===== src/rtl/banked_dual_sram.sv =====
`default_nettype none
// ============================================================================
// Module   : banked_dual_sram
// Brief    : Multi-bank dual-port SRAM. Single-bank write port, all-bank
//            registered vector read, sequenced one-address-per-cycle clear.
//            Define SRAM_BYPASS_EN for write-first same-address collisions.
// Revision : 1.0
// ============================================================================
module banked_dual_sram #(
  parameter int DATA_WIDTH = 8,
  parameter int ADDR_WIDTH = 4,
  parameter int RAM_DEPTH  = 1 << ADDR_WIDTH,
  parameter int NUM_BANKS  = 4,
  parameter int BANK_WIDTH = (NUM_BANKS > 1) ? $clog2(NUM_BANKS) : 1
) (
  input  logic                            clk,
  input  logic                            rst,
  input  logic                            Mem_Clear,
  input  logic                            Chip_Select,
  input  logic                            En_Write,
  input  logic [BANK_WIDTH-1:0]           Write_Bank,
  input  logic [ADDR_WIDTH-1:0]           Write_Addr,
  input  logic [DATA_WIDTH-1:0]           Write_Data,
  input  logic                            En_Read,
  input  logic [ADDR_WIDTH-1:0]           Read_Addr,
  output logic [NUM_BANKS*DATA_WIDTH-1:0] Read_Data,
  output logic                            Read_Valid,
  output logic                            Clear_Busy
);

  typedef enum logic [0:0] {
    ST_IDLE  = 1'b0,
    ST_CLEAR = 1'b1
  } state_e;

  localparam logic [ADDR_WIDTH-1:0] C_LAST_ADDR = ADDR_WIDTH'(RAM_DEPTH - 1);

  state_e                          state_q;
  logic [ADDR_WIDTH-1:0]           clr_addr_q;
  logic                            clear_busy_q;
  logic                            read_valid_q;
  logic [NUM_BANKS*DATA_WIDTH-1:0] read_data_q;
  logic [NUM_BANKS*DATA_WIDTH-1:0] w_read_vec;
  logic                            w_access;
  logic                            w_write;
  logic                            w_read;
  logic                            w_clear_write;

  // A pending clear request or an active clear sequence masks all user access.
  assign w_access      = !rst && (state_q == ST_IDLE) && !Mem_Clear && Chip_Select;
  assign w_write       = w_access && En_Write;
  assign w_read        = w_access && En_Read;
  assign w_clear_write = !rst && (state_q == ST_CLEAR);

  for (genvar b = 0; b < NUM_BANKS; b++) begin : g_bank
    logic [DATA_WIDTH-1:0] mem_q [RAM_DEPTH];
    logic                  w_wr_hit;

    // Out-of-range bank selects match no bank and are dropped.
    assign w_wr_hit = w_write && (int'(Write_Bank) == b);

    always_ff @(posedge clk) begin
      if (w_clear_write) begin
        mem_q[clr_addr_q] <= '0;
      end else if (w_wr_hit) begin
        mem_q[Write_Addr] <= Write_Data;
      end
    end

`ifdef SRAM_BYPASS_EN
    assign w_read_vec[b*DATA_WIDTH +: DATA_WIDTH] =
      (w_wr_hit && (Write_Addr == Read_Addr)) ? Write_Data : mem_q[Read_Addr];
`else
    assign w_read_vec[b*DATA_WIDTH +: DATA_WIDTH] = mem_q[Read_Addr];
`endif
  end

  always_ff @(posedge clk) begin
    if (rst) begin
      state_q      <= ST_IDLE;
      clr_addr_q   <= '0;
      clear_busy_q <= 1'b0;
      read_valid_q <= 1'b0;
      read_data_q  <= '0;
    end else begin
      read_valid_q <= w_read;
      if (w_read) begin
        read_data_q <= w_read_vec;
      end
      case (state_q)
        ST_IDLE: begin
          if (Mem_Clear) begin
            state_q      <= ST_CLEAR;
            clr_addr_q   <= '0;
            clear_busy_q <= 1'b1;
          end
        end
        ST_CLEAR: begin
          // Counter saturates on the last address; no second pass.
          if (clr_addr_q == C_LAST_ADDR) begin
            state_q      <= ST_IDLE;
            clear_busy_q <= 1'b0;
          end else begin
            clr_addr_q <= clr_addr_q + ADDR_WIDTH'(1);
          end
        end
        default: begin
          state_q      <= ST_IDLE;
          clear_busy_q <= 1'b0;
        end
      endcase
    end
  end

  assign Read_Data  = read_data_q;
  assign Read_Valid = read_valid_q;
  assign Clear_Busy = clear_busy_q;

endmodule
`default_nettype wire


===== config.mk =====
export PLATFORM = ihp-sg13g2
export DESIGN_NAME = banked_dual_sram
export DESIGN_NICKNAME = d
export VERILOG_FILES = /design/src/rtl/banked_dual_sram.sv
export SDC_FILE = /design/constraint.sdc
export NUM_CORES = 1
export LEC_CHECK = 0
export BUFFER_PORTS_ARGS = -buffer_cell sg13g2_buf_4
export CORE_UTILIZATION = 35
export DETAILED_ROUTE_END_ITERATION = 10
export GPL_ROUTABILITY_DRIVEN = 0
export PLACE_DENSITY_LB_ADDON = 0.15
export SLEW_MARGIN = 20
export SYNTH_ARGS = -nofsm -noshare
export SYNTH_HDL_FRONTEND = slang
export SYNTH_SLANG_ARGS = --single-unit

===== constraint.sdc =====
create_clock -name clk -period 1.3 [get_ports clk]
set_input_delay 0.065 -clock clk [delete_from_list [all_inputs] [get_ports clk]]
set_output_delay 0.065 -clock clk [all_outputs]
set_load 0.03 [all_outputs]

Word-level counts from Yosys, hierarchy flattened
Memory sizes are Yosys's and may differ from the RTL's. A register that Yosys moved wholly into a read port is not among the register bits. Cells that the tools add are included. W data, S select, Z words.

Register bits: 7. Bits in latches: 0. RAM bits: 512. Memory bits (read-only): 0. Logic and storage cells: 71. Memories: 4.

Memories: g_bank[0].mem_q (depth 16, bits a word 8, read ports 1, clocked after memory_dff 1, wr ports 1, line 56) `logic [DATA_WIDTH-1:0] mem_q [RAM_DEPTH];`; g_bank[1].mem_q (depth 16, bits a word 8, read ports 1, clocked after memory_dff 1, wr ports 1, line 56); g_bank[2].mem_q (depth 16, bits a word 8, read ports 1, clocked after memory_dff 1, wr ports 1, line 56); g_bank[3].mem_q (depth 16, bits a word 8, read ports 1, clocked after memory_dff 1, wr ports 1, line 56).

Add/sub/neg operators: 1. $mul: 0. Div/mod/pow operators: 0. $lt $le $gt $ge: 0. Equal/unequal tests: 7. Shift operators: 0. Multiplexer cells: 35. Bitwise logic cells: 1. Reduce and logical (&&, ||, !) cells: 19.

Operators by type and width (number): $mux W8 (4); $reduce_or A8 Y1 (4); $mux W4 (6); $mux W1 (22); $logic_and A1 B1 Y1 (10); $pmux W4 S2 (1); $add A4 B1 Y4 const B (1); $eq A2 B2 Y1 const B (2); $eq A4 B4 Y1 const B (1); $ne A2 B2 Y1 const B (2); $pmux W1 S2 (2); $reduce_and A2 Y1 (2); $eq A2 B1 Y1 const B (1); $logic_not A1 Y1 (2); $logic_not A2 Y1 (1); $ne A2 B1 Y1 const B (1); $not A1 Y1 (1).

Depth between registers and ports, before layout
Gate-level depths: netlist of the first run.

Depth in word-level cells: 11. Mapped depth: 10. Mapped depth without buffers: 5.

Worst setup path before layout of the first run
OpenSTA, ideal clock, no wires.

Kind: reg2reg. From: register state_q. To: memory g_bank[2].mem_q[4][0]. Library setup time: 0.118 ns. Arrival: 1.164 ns. Slack: 0.018 ns. Stages on the path, launching flop included: 11. Path buffers: 5. Clock period less this slack: 1.282 ns. Cell sequence: dfrbpq_1 -> buf_8 -> or2_1 -> buf_4 -> nor4_2 -> and2_1 -> buf_8 -> buf_16 -> nand2_2 -> buf_8 -> mux2_1.

Cells in the longest elaborated chain, start to end: 11. Elaborated cells on any way between the ends: 16.

RTL lines: start, declared (line 38) `state_e state_q;`; start signal, assigned (line 80) `state_q <= ST_IDLE;`; start signal, assigned (line 93) `state_q <= ST_CLEAR;`; start signal, assigned (line 101) `state_q <= ST_IDLE;`; $not A1 Y1; $logic_and A1 B1 Y1 (3 in series) (line 50) `assign w_access = !rst && (state_q == ST_IDLE) && !Mem_Clear && Chip_Select;`; $logic_and A1 B1 Y1 (line 51) `assign w_write = w_access && En_Write;`; $logic_and A1 B1 Y1 (line 60) `assign w_wr_hit = w_write && (int'(Write_Bank) == b);`; $mux W1 (line 65) `end else if (w_wr_hit) begin`; $mux W1 (line 63) `if (w_clear_write) begin`; $mux W1 (implied by the code) (line 66) `mem_q[Write_Addr] <= Write_Data;`; $reduce_or A8 Y1 (no line); $mux W8 (no line), or another cell as far along; end, declared (line 56).

Several ways; a longest one is shown, not always the timed one.

Worst setup path in the final report of the first run
From: register state_q. To: memory g_bank[0].mem_q[2][1].

Cells in the longest elaborated chain, start to end: 11. Elaborated cells on any way between the ends: 16.

RTL lines (line): $not A1 Y1; $logic_and A1 B1 Y1 (3 in series) (50); $logic_and A1 B1 Y1 (51); $logic_and A1 B1 Y1 (60); $mux W1 (65); $mux W1 (63); $mux W1 (implied by the code) (66); $reduce_or A8 Y1 (no line); $mux W8 (no line), or another cell as far along; end, declared (56).

Several ways; a longest one is shown, not always the timed one.

==> results.txt, run 1 <==
The library cell used most frequently in the layout, excluding fill and tap cells, is sg13g2_tiehi. The first global-routing pass estimated around 190000 um of wire. The sequential share of power is 0.548.

For this block, the routed nets add up to 132600 um of wire. The synthesized design contains ~550 register bits. Setup repair after global routing could not meet its margin everywhere. At the pin with the least slew margin, the transition time is 0.2944 ns. In this design, the stage delay of the slowest critical-path cell is 0.20 ns. The number of standard cells after synthesis is around 2900.

The category of the worst setup path launch point is a flop. The worst hold margin is ~0.18 ns. On the critical path, the stage with the largest delay is an instance of sg13g2_dfrbpq_2. Traced cell by cell, the critical path runs through or2_1, nor4_2, buf_1, nand2_2, buf_8, buf_1, o21ai_1, buf_8, o21ai_1. 0 antenna diodes ended up in the layout. The clock period minus worst slack came out at approximately 1.4 ns.

The worst setup path is captured at a flop. The number of DRC violations after detailed routing is 0. The proportion of power drawn by the clock network came out at 0.382. The worst register-to-register path ends at g_bank[0].mem_q[2][1].

The maximum clock rate is around 730 MHz. In this run the power density over the cells is 635.4 nW/um^2. The number of well taps is 0.

The logic depth of the worst register-to-register path is 9. By startpoint and endpoint, the worst setup path is classified as reg -> reg. Wire segments on Metal3 add up to between 60000 and 70000 um in the final route. The I/O pin count is between 50 and 60. After legalization and detailed placement, the total HPWL measured 102100 um. The internal power is around 35000 uW. The fraction of final layout cells sized beyond drive strength 1 is 0.1622.

The mapped cell area came out at about 52000 um^2. The number of standard cells in the layout, taps in and fillers out is roughly 3800. The clock passes through at most 3 buffers. The largest driver fanout on the critical path is 8.

The number of hold violations in the final report came out at 0. Across the run, the number of max-cap violations was 0. The final cycle utilization of the critical path came out at 1.047. The run finished, with violations left.

The setup check on the worst reg-to-reg path leaves a slack of -0.06 ns. The count of distinct cell types in the synthesized netlist came out at 34. The overall die width came out at ~420 um. The final setup slack of the worst path is -0.06102 ns.

The number of CTS-inserted buffers came out at 86. The register area share after synthesis is 0.5231. The buffer and inverter count on the worst path came out at 4.

The die is ~420 um tall. The vias after detailed routing came out at roughly 23000. The analysis attributes to cell leakage a power of around 5.5 uW.

The average instance in the mapped netlist occupies 18.05 um^2. The clock latency reported for the late side of the worst-skew pair came out at about 0.34 ns. The first-iteration detailed-routing DRC count is about 1200. The antenna violation net count after detailed routing is 0. The combinational power share is 0.070. In the global route stage, overall resource usage came out at 0.09643. The critical path launch point is state_q. The main flop type after synthesis is sg13g2_dfrbpq_1. IR analysis of the VDD net gives a maximum drop of around 12 mV.

The arrival time of data at the critical path endpoint came out at about 1.6 ns. The number of placed cells counting well taps came out at between 3000 and 4000. The number of clock sinks came out at roughly 550. The clock-pin slew of the registers on the worst-case setup and hold paths came out at about 0.03 ns.

The final number of max-transition violations is 0. Of the total power, the share spent switching nets is 0.1719. The number of I/O port buffers came out at 57. For this run, the post-layout net count is around 3800.

The end of the critical path is g_bank[0].mem_q[2][1]. The post-placement worst setup slack is -0.1940 ns. Using the TritonRoute via totals, the vias-per-cell ratio works out to 5.934. The worst slew margin relative to its limit is 0.8826. The data required time of the critical path is about 1.5 ns. The routed wirelength normalized by instance count came out at 34.82 um.

The buffer type at the clock tree root is sg13g2_buf_16. The overall power of the completed layout came out at 42600 uW. The Yosys warning count is 1. The area of the placeable core is about 150000 um^2. The final reports fail on max-fanout violations, negative setup slack. Wire segments on Metal4 add up to roughly 3500 um in the final route. The number of core rows is 101. TritonCTS built the clock tree. The starting density of the core came out at 0.3524.

Grouping stages by cell kind, the critical path spends the most delay in buffers and inverters. The final setup violation count came out at ~110. The worst clock skew is approximately 0.0090 ns. The total congestion overflow after global routing is 0. The area of the die is around 180000 um^2. The max-fanout violation count is 1. The startpoint identified for the worst register-to-register timing path is state_q. The maximum number of pins on one net before global-route repair is 17. The synthesis-to-layout area growth came out at 29.92%.

The min-delay analysis places its worst path in the category in -> reg. The length of the first detailed-routing pass in iterations is 5. The switching power came out at 7321 uW. The via count of the first global-routing pass came out at about 24000. In the layout the commonest cells are sg13g2_tiehi (551), sg13g2_dfrbpq_1 (547), sg13g2_o21ai_1 (498), sg13g2_nand3_1 (401), sg13g2_inv_1 (390). The CTS H-tree depth came out at 4. The number of stages on the worst setup path is 9. The number of antenna violations at the first check in global routing was 0. For this block, wires on Metal2 add up to 67890 um.
[what timing repair did]
action | in CTS | in global routing
pin swaps | 24 | 65
setup buffers | 30 | 37
resized for setup | 50 | 187
hold endpoints to repair | 31 | 0
hold buffers | 10 | 0
setup endpoints to repair | 366 | 503
[sequential cells by signal (all words and copies together), names as in the netlist]
name	cells
g_bank.mem_q	512
Read_Data	32
clr_addr_q	4
Clear_Busy	1
Read_Valid	1
state_q	1
[worst min-delay path by stage]
stage,start,endpoint,slack [ns],cells past startpoint
floorplan,rst,clr_addr_q[0],0.22,2
global placement,rst,clr_addr_q[0],0.26,2
detailed placement,rst,clr_addr_q[0],0.27,2
CTS,En_Read,Read_Valid,0.06,3
global route,En_Read,Read_Valid,0.11,4
finish,rst,Read_Data[31],0.18,5
[stage by stage]
step	cell area (um^2)	TNS (ns)	utilization
after floorplan	55590	0	-
after global placement	59890	-10.44	0.4091
after detailed placement	59920	-18.18	0.4092
after CTS	65080	-0.5924	0.4445
after global routing	67040	-21.40	0.4579
final	67040	-1.966	0.4579
[worst register-to-register path: cells and delay by family, from the launching register on]
family                 cells  stage delay (ns)
buffers and inverters      4             0.45
AO/OA/AOI/OAI              2             0.23
flip-flops                 1             0.20
AND/OR/NAND/NOR            3             0.37
[layout make-up]
cell class                      count  area (um^2)
Tie cell                          551         3999
Clock inverter                      1        5.443
Sequential cell                   551        27000
Multi-Input combinational cell   1572        18880
Timing Repair Buffer              645        10610
Fill cell                        8452        79380
Inverter                          392         2139
Clock buffer                       97         4400
[synth_stat cells (2+ instances only)]
master,count,share of area
sg13g2_nor2b_2,3,0.00074
sg13g2_and3_1,6,0.0015
sg13g2_nor4_1,2,0.00042
sg13g2_and2_1,23,0.0040
sg13g2_inv_1,391,0.041
sg13g2_mux4_1,128,0.095
sg13g2_dfrbpq_1,551,0.52
sg13g2_nor3_1,60,0.011
sg13g2_buf_1,115,0.016
sg13g2_and4_1,3,0.00084
sg13g2_nand2b_1,11,0.0019
sg13g2_nor2b_1,55,0.0097
sg13g2_mux2_1,55,0.019
sg13g2_a21oi_1,36,0.0063
sg13g2_nand3_1,401,0.071
sg13g2_o21ai_1,498,0.088
sg13g2_nand2_2,4,0.00084
sg13g2_buf_4,56,0.016
sg13g2_a21o_1,65,0.016
sg13g2_nand4_1,12,0.0025
sg13g2_or2_1,12,0.0021
sg13g2_nor2_1,8,0.0011
sg13g2_nor2_2,2,0.00042
sg13g2_buf_8,35,0.016
sg13g2_nor4_2,7,0.0030
sg13g2_a22oi_1,33,0.0069
sg13g2_nand2_1,140,0.020
sg13g2_nor3_2,4,0.0013
sg13g2_buf_2,135,0.024
sg13g2_or3_1,3,0.00074
[per-layer routing]
layer,track usage,share of wire,up-vias
Metal1,-,-,11610
Metal2,0.2259,0.51,10560
Metal3,0.1629,0.46,422
Metal4,0.002538,0.026,4
Metal5,0,0.00020,-
[power by group through the flow]
stage                     logic [uW]  clock network (uW)  registers, uW
final                           2970               16300          23300
after global routing            3240               17100          23400
after CTS                       2900               16400          23300
after detailed placement        2840                   0          23500
after global placement          2820                   0          23500
after floorplan                 1850                   0          23400
[kinds of logic after synthesis]
group,Yosys count,share of synthesized area
flip-flops,551,0.5231
multiplexers,183,0.1139
buffers and inverters,734,0.1139
AO/OA/AOI/OAI,632,0.1168
other,1,0.0001407
AND/OR/NAND/NOR,757,0.1321
Power figures use the tool's default switching activity.
==> run 2: changes to the inputs <==
--- a/config.mk
+++ b/config.mk
@@ -5,8 +5,9 @@
 export SDC_FILE = /design/constraint.sdc
 export NUM_CORES = 1
 export LEC_CHECK = 0
+export ABC_AREA = 1
 export BUFFER_PORTS_ARGS = -buffer_cell sg13g2_buf_4
-export CORE_UTILIZATION = 35
+export CORE_UTILIZATION = 25
 export DETAILED_ROUTE_END_ITERATION = 10
 export GPL_ROUTABILITY_DRIVEN = 0
 export PLACE_DENSITY_LB_ADDON = 0.15
==> run 2 against run 1 <==
  * The flow still finishes with violations (max-fanout violations, negative setup slack)
  * Combinational power down 11%
  * Final cell count up 29%
  * Synthesized cell count up 31%
  * Wire length up 5.4%
  * Sequential cell count unchanged
  * Sequential power about the same
  * Sequential share of layout area down 4.6 points
  * Critical path depth up 6
  * Power down 0.56%
  * Highest routed layer is now Metal4
  * Via count up 15%
  * Fmax down 11%
==> results.txt, run 2 <==
The flow ran to the end, but the final reports show violations. The checks that failed: max-fanout violations, negative setup slack. The synthesized design spends more area on one cell type than any other, namely sg13g2_dfrbpq_1.

The number of placed cells counting well taps came out at 4753 (+31%). The first-iteration detailed-routing DRC count is 956 (-21%). The clock latency reported for the late side of the worst-skew pair was 0.35 ns (about the same). The count of distinct cell types in the synthesized netlist is 27 (-21%). The Yosys warning count is 1 (unchanged). The max-cap violation count came out at 0 (unchanged). The register with the most flip-flops in the final layout is g_bank.mem_q. The synthesis-to-layout area growth came out at 38.93%. The CTS H-tree depth is 4 (unchanged). The antenna violation net count after detailed routing came out at 0 (unchanged). The worst setup path is captured at a flop. The number of nets in the final layout came out at 4943 (+29%).

The number of standard cells after synthesis is 3730 (+31%). The number of standard cells in the layout, taps in and fillers out is 4929 (+29%). The tightest min-delay check is of the in -> reg type. The number of buffers on the longest clock path is 3 (unchanged). The largest vdd supply drop came out at 27.13 mV (+130%). The number of core rows was 123 (+22%). The via count of the first global-routing pass was 27890 (+18%). The cell with the most instances after synthesis is sg13g2_nand2_1.

The data required time of the critical path was 1.53 ns (about the same). The per-cell via count in the routed design is 5.276 (-11%). The worst clock skew came out at 0.009805 ns (+0.0008421 ns). The detailed-routed wire length on Metal3 came out at 67060 um (+9.6%). The flip-flop and latch count after synthesis came out at 551 (unchanged). The CTS tree is built. The overall routing resource usage came out at 0.07192 (-0.02451).

The number of well taps came out at 0 (unchanged). The maximum clock rate came to 654.4 MHz (-11%). The area of the die is 251600 um^2 (+43%).

The mapped cell area was 54430 um^2 (+5.5%). The number of hold violations in the final report came out at 0 (unchanged). The post-route setup TNS is -79.12 ns (-77.15 ns).

The largest driver fanout on the critical path came out at 5 (-3). The area of the placeable core is 216700 um^2 (+48%). Setup repair after global routing could not meet its margin everywhere. The number of DRC violations after detailed routing is 0 (unchanged).

The maximum number of pins on one net before global-route repair was 17 (unchanged). The clock-pin slew of the registers on the worst-case setup and hold paths was 0.03 ns (about the same). The register area share after synthesis is 0.4960 (-0.02718). The share of Yosys cell area claimed by the top area cell type came out at 0.4960 (-0.02718).

The fraction of final layout cells sized beyond drive strength 1 is 0.3104 (+0.1482). The vertical extent of the die came out at 501.6 um (+20%). The flip-flop count of the largest register after layout was 512 (unchanged).

The power per cell area came out at 560.2 nW/um^2 (-12%). The starting density of the core is 0.2512 (-0.1012). The total congestion overflow after global routing is 0 (unchanged).

The number of CTS-inserted buffers was 86 (unchanged). The Metal4 routed wirelength came out at 944 um (-73%). The arrival time of data at the critical path endpoint came out at 1.76 ns (+0.18 ns).

The final cycle utilization of the critical path came out at 1.175 (+0.1285). The max-fanout violation count is 1 (unchanged). The fill cell instance count of the final layout came to 14200 (+68%).

The slew at the pin with the worst max-slew slack is 0.4335 ns (+0.1392 ns). The number of antenna violations at the first check in global routing came to 0 (unchanged). The sum of net half-perimeters after detailed placement came out at 106600 um (+4.4%).

The length of the first detailed-routing pass in iterations came out at 5 (unchanged). The final wirelength came out at 139800 um (+5.4%). The average cell area after synthesis is 14.59 um^2 (-19%). The overall die width is 501.6 um (+20%).

After synthesis, the cell types taking the most area are sg13g2_dfrbpq_1 (50%), sg13g2_nand2_1 (11%), sg13g2_nand3_1 (10%), sg13g2_a21oi_1 (5.9%), sg13g2_o21ai_1 (3.9%). The wire length of the first global-routing pass was 206700 um (+8.2%). The library cells used most frequently in the layout, excluding fill and tap cells, are sg13g2_nand3_1 (608), sg13g2_tiehi (551), sg13g2_dfrbpq_1 (550), sg13g2_nand2_2 (536), sg13g2_nand2_1 (403).

The final setup violation count is 512 (+380%). The library cell used most frequently in the layout, excluding fill and tap cells, is sg13g2_nand3_1. The clock period minus worst slack came out at 1.528 ns (+0.1671 ns). The buffer type at the clock tree root is sg13g2_buf_16.

The worst slew margin relative to its limit is 0.8271 (-0.05550). The number of I/O port buffers was 57 (unchanged). Ranked by instance count, the synthesized netlist is headed by sg13g2_nand2_1 (801), sg13g2_nand3_1 (608), sg13g2_dfrbpq_1 (551).

The worst setup path is launched from a flop. The routed wirelength normalized by instance count is 28.35 um (-19%). The final number of max-transition violations is 0 (unchanged). The antenna diode count is 0 (unchanged). The number of clock sinks came out at 551 (unchanged). Among all flip-flop cells after synthesis, the most frequent one is sg13g2_dfrbpq_1. The leakage power came out at 9.334 uW (+70%).

The vias after detailed routing came out at 26010 (+15%). The I/O pin count is 58 (unchanged). The Metal2 routed wirelength after detailed routing is 71750 um (+5.7%). The worst hold margin came out at 0.1218 ns (-0.05888 ns).

The critical path start-end classification is reg -> reg. The final setup slack of the worst path came out at -0.2281 ns (-0.1671 ns). The post-placement worst setup slack is -0.4155 ns (-0.2215 ns).
-- run 2: worst paths after layout --
kind | slack [ns] | startpoint | depth (start not counted) | end
worst min-delay path | 0.12 | Mem_Clear | 6 | Clear_Busy
worst max register to register | -0.23 | state_q | 15 | g_bank[3].mem_q[1][3]
worst max-delay path | -0.23 | state_q | 15 | g_bank[3].mem_q[1][3]
worst min register to register | 0.28 | g_bank[1].mem_q[8][4] | 2 | g_bank[1].mem_q[8][4]
-- run 2: cell type report --
type,instances,area [um^2],area share
sequential,551,26990,0.3570
clock buffer,97,4400,0.05819
clock inverter,1,5.443,0.00007199
inverter,274,1544,0.02042
tie,551,3999,0.05289
timing repair buffer,927,14860,0.1965
multi-input combinational,2528,23810,0.3149
-- run 2: kinds of logic (layout without fill, tap and decap cells) --
kind of cell,Yosys count,count (layout),share of synthesized area
compound gates,601,601,0.1008
buf+inv,650,1299,0.1090
flops,551,551,0.4960
other cells,1,551,0.0001333
simple gates,1927,1927,0.2940
-- run 2: metal layers --
| layer | track usage | part of all wire |
|---|---|---|
| Metal2 | 0.1607 | 0.51 |
| Metal5 | 0 | 0 |
| Metal4 | 0 | 0.0068 |
| Metal3 | 0.1289 | 0.48 |
-- run 2: power by group --
part / switching (uW) / total (uW) / internal, uW
sequential: 120 / 23200 / 23100
clock: 5670 / 16500 / 10800
combinational: 1520 / 2640 / 1120
-- run 2: what timing repair did --
item / CTS / global route
setup endpoints to repair: 512 / 545
endpoints found under the hold margin: 2 / 0
gates resized for setup: 457 / 351
pin swaps: 73 / 97
hold buffers: 1 / 0
setup buffers: 45 / 42
-- run 2: metrics by stage --
stage	util	power (uW)	cell area, um^2
after detailed placement	0.3046	25880	66000
after global routing	0.3489	43650	75620
final	0.3489	42360	75620
after global placement	0.3045	25870	65980
after CTS	0.3383	42610	73320
after floorplan	-	24710	59350
-- run 2: critical path, stage by stage, from the launching register on --
cell,delay (ns)
sg13g2_dfrbpq_2,0.20
sg13g2_nor2_2,0.06
sg13g2_nand3_1,0.08
sg13g2_buf_4,0.10
sg13g2_buf_2,0.07
sg13g2_nor2_2,0.11
sg13g2_nand3_1,0.13
sg13g2_nand2_2,0.07
sg13g2_inv_2,0.04
sg13g2_nor2_2,0.08
sg13g2_buf_8,0.11
sg13g2_buf_8,0.08
sg13g2_nand2_2,0.10
sg13g2_buf_8,0.11
sg13g2_nand2_2,0.03
sg13g2_nand2_2,0.04
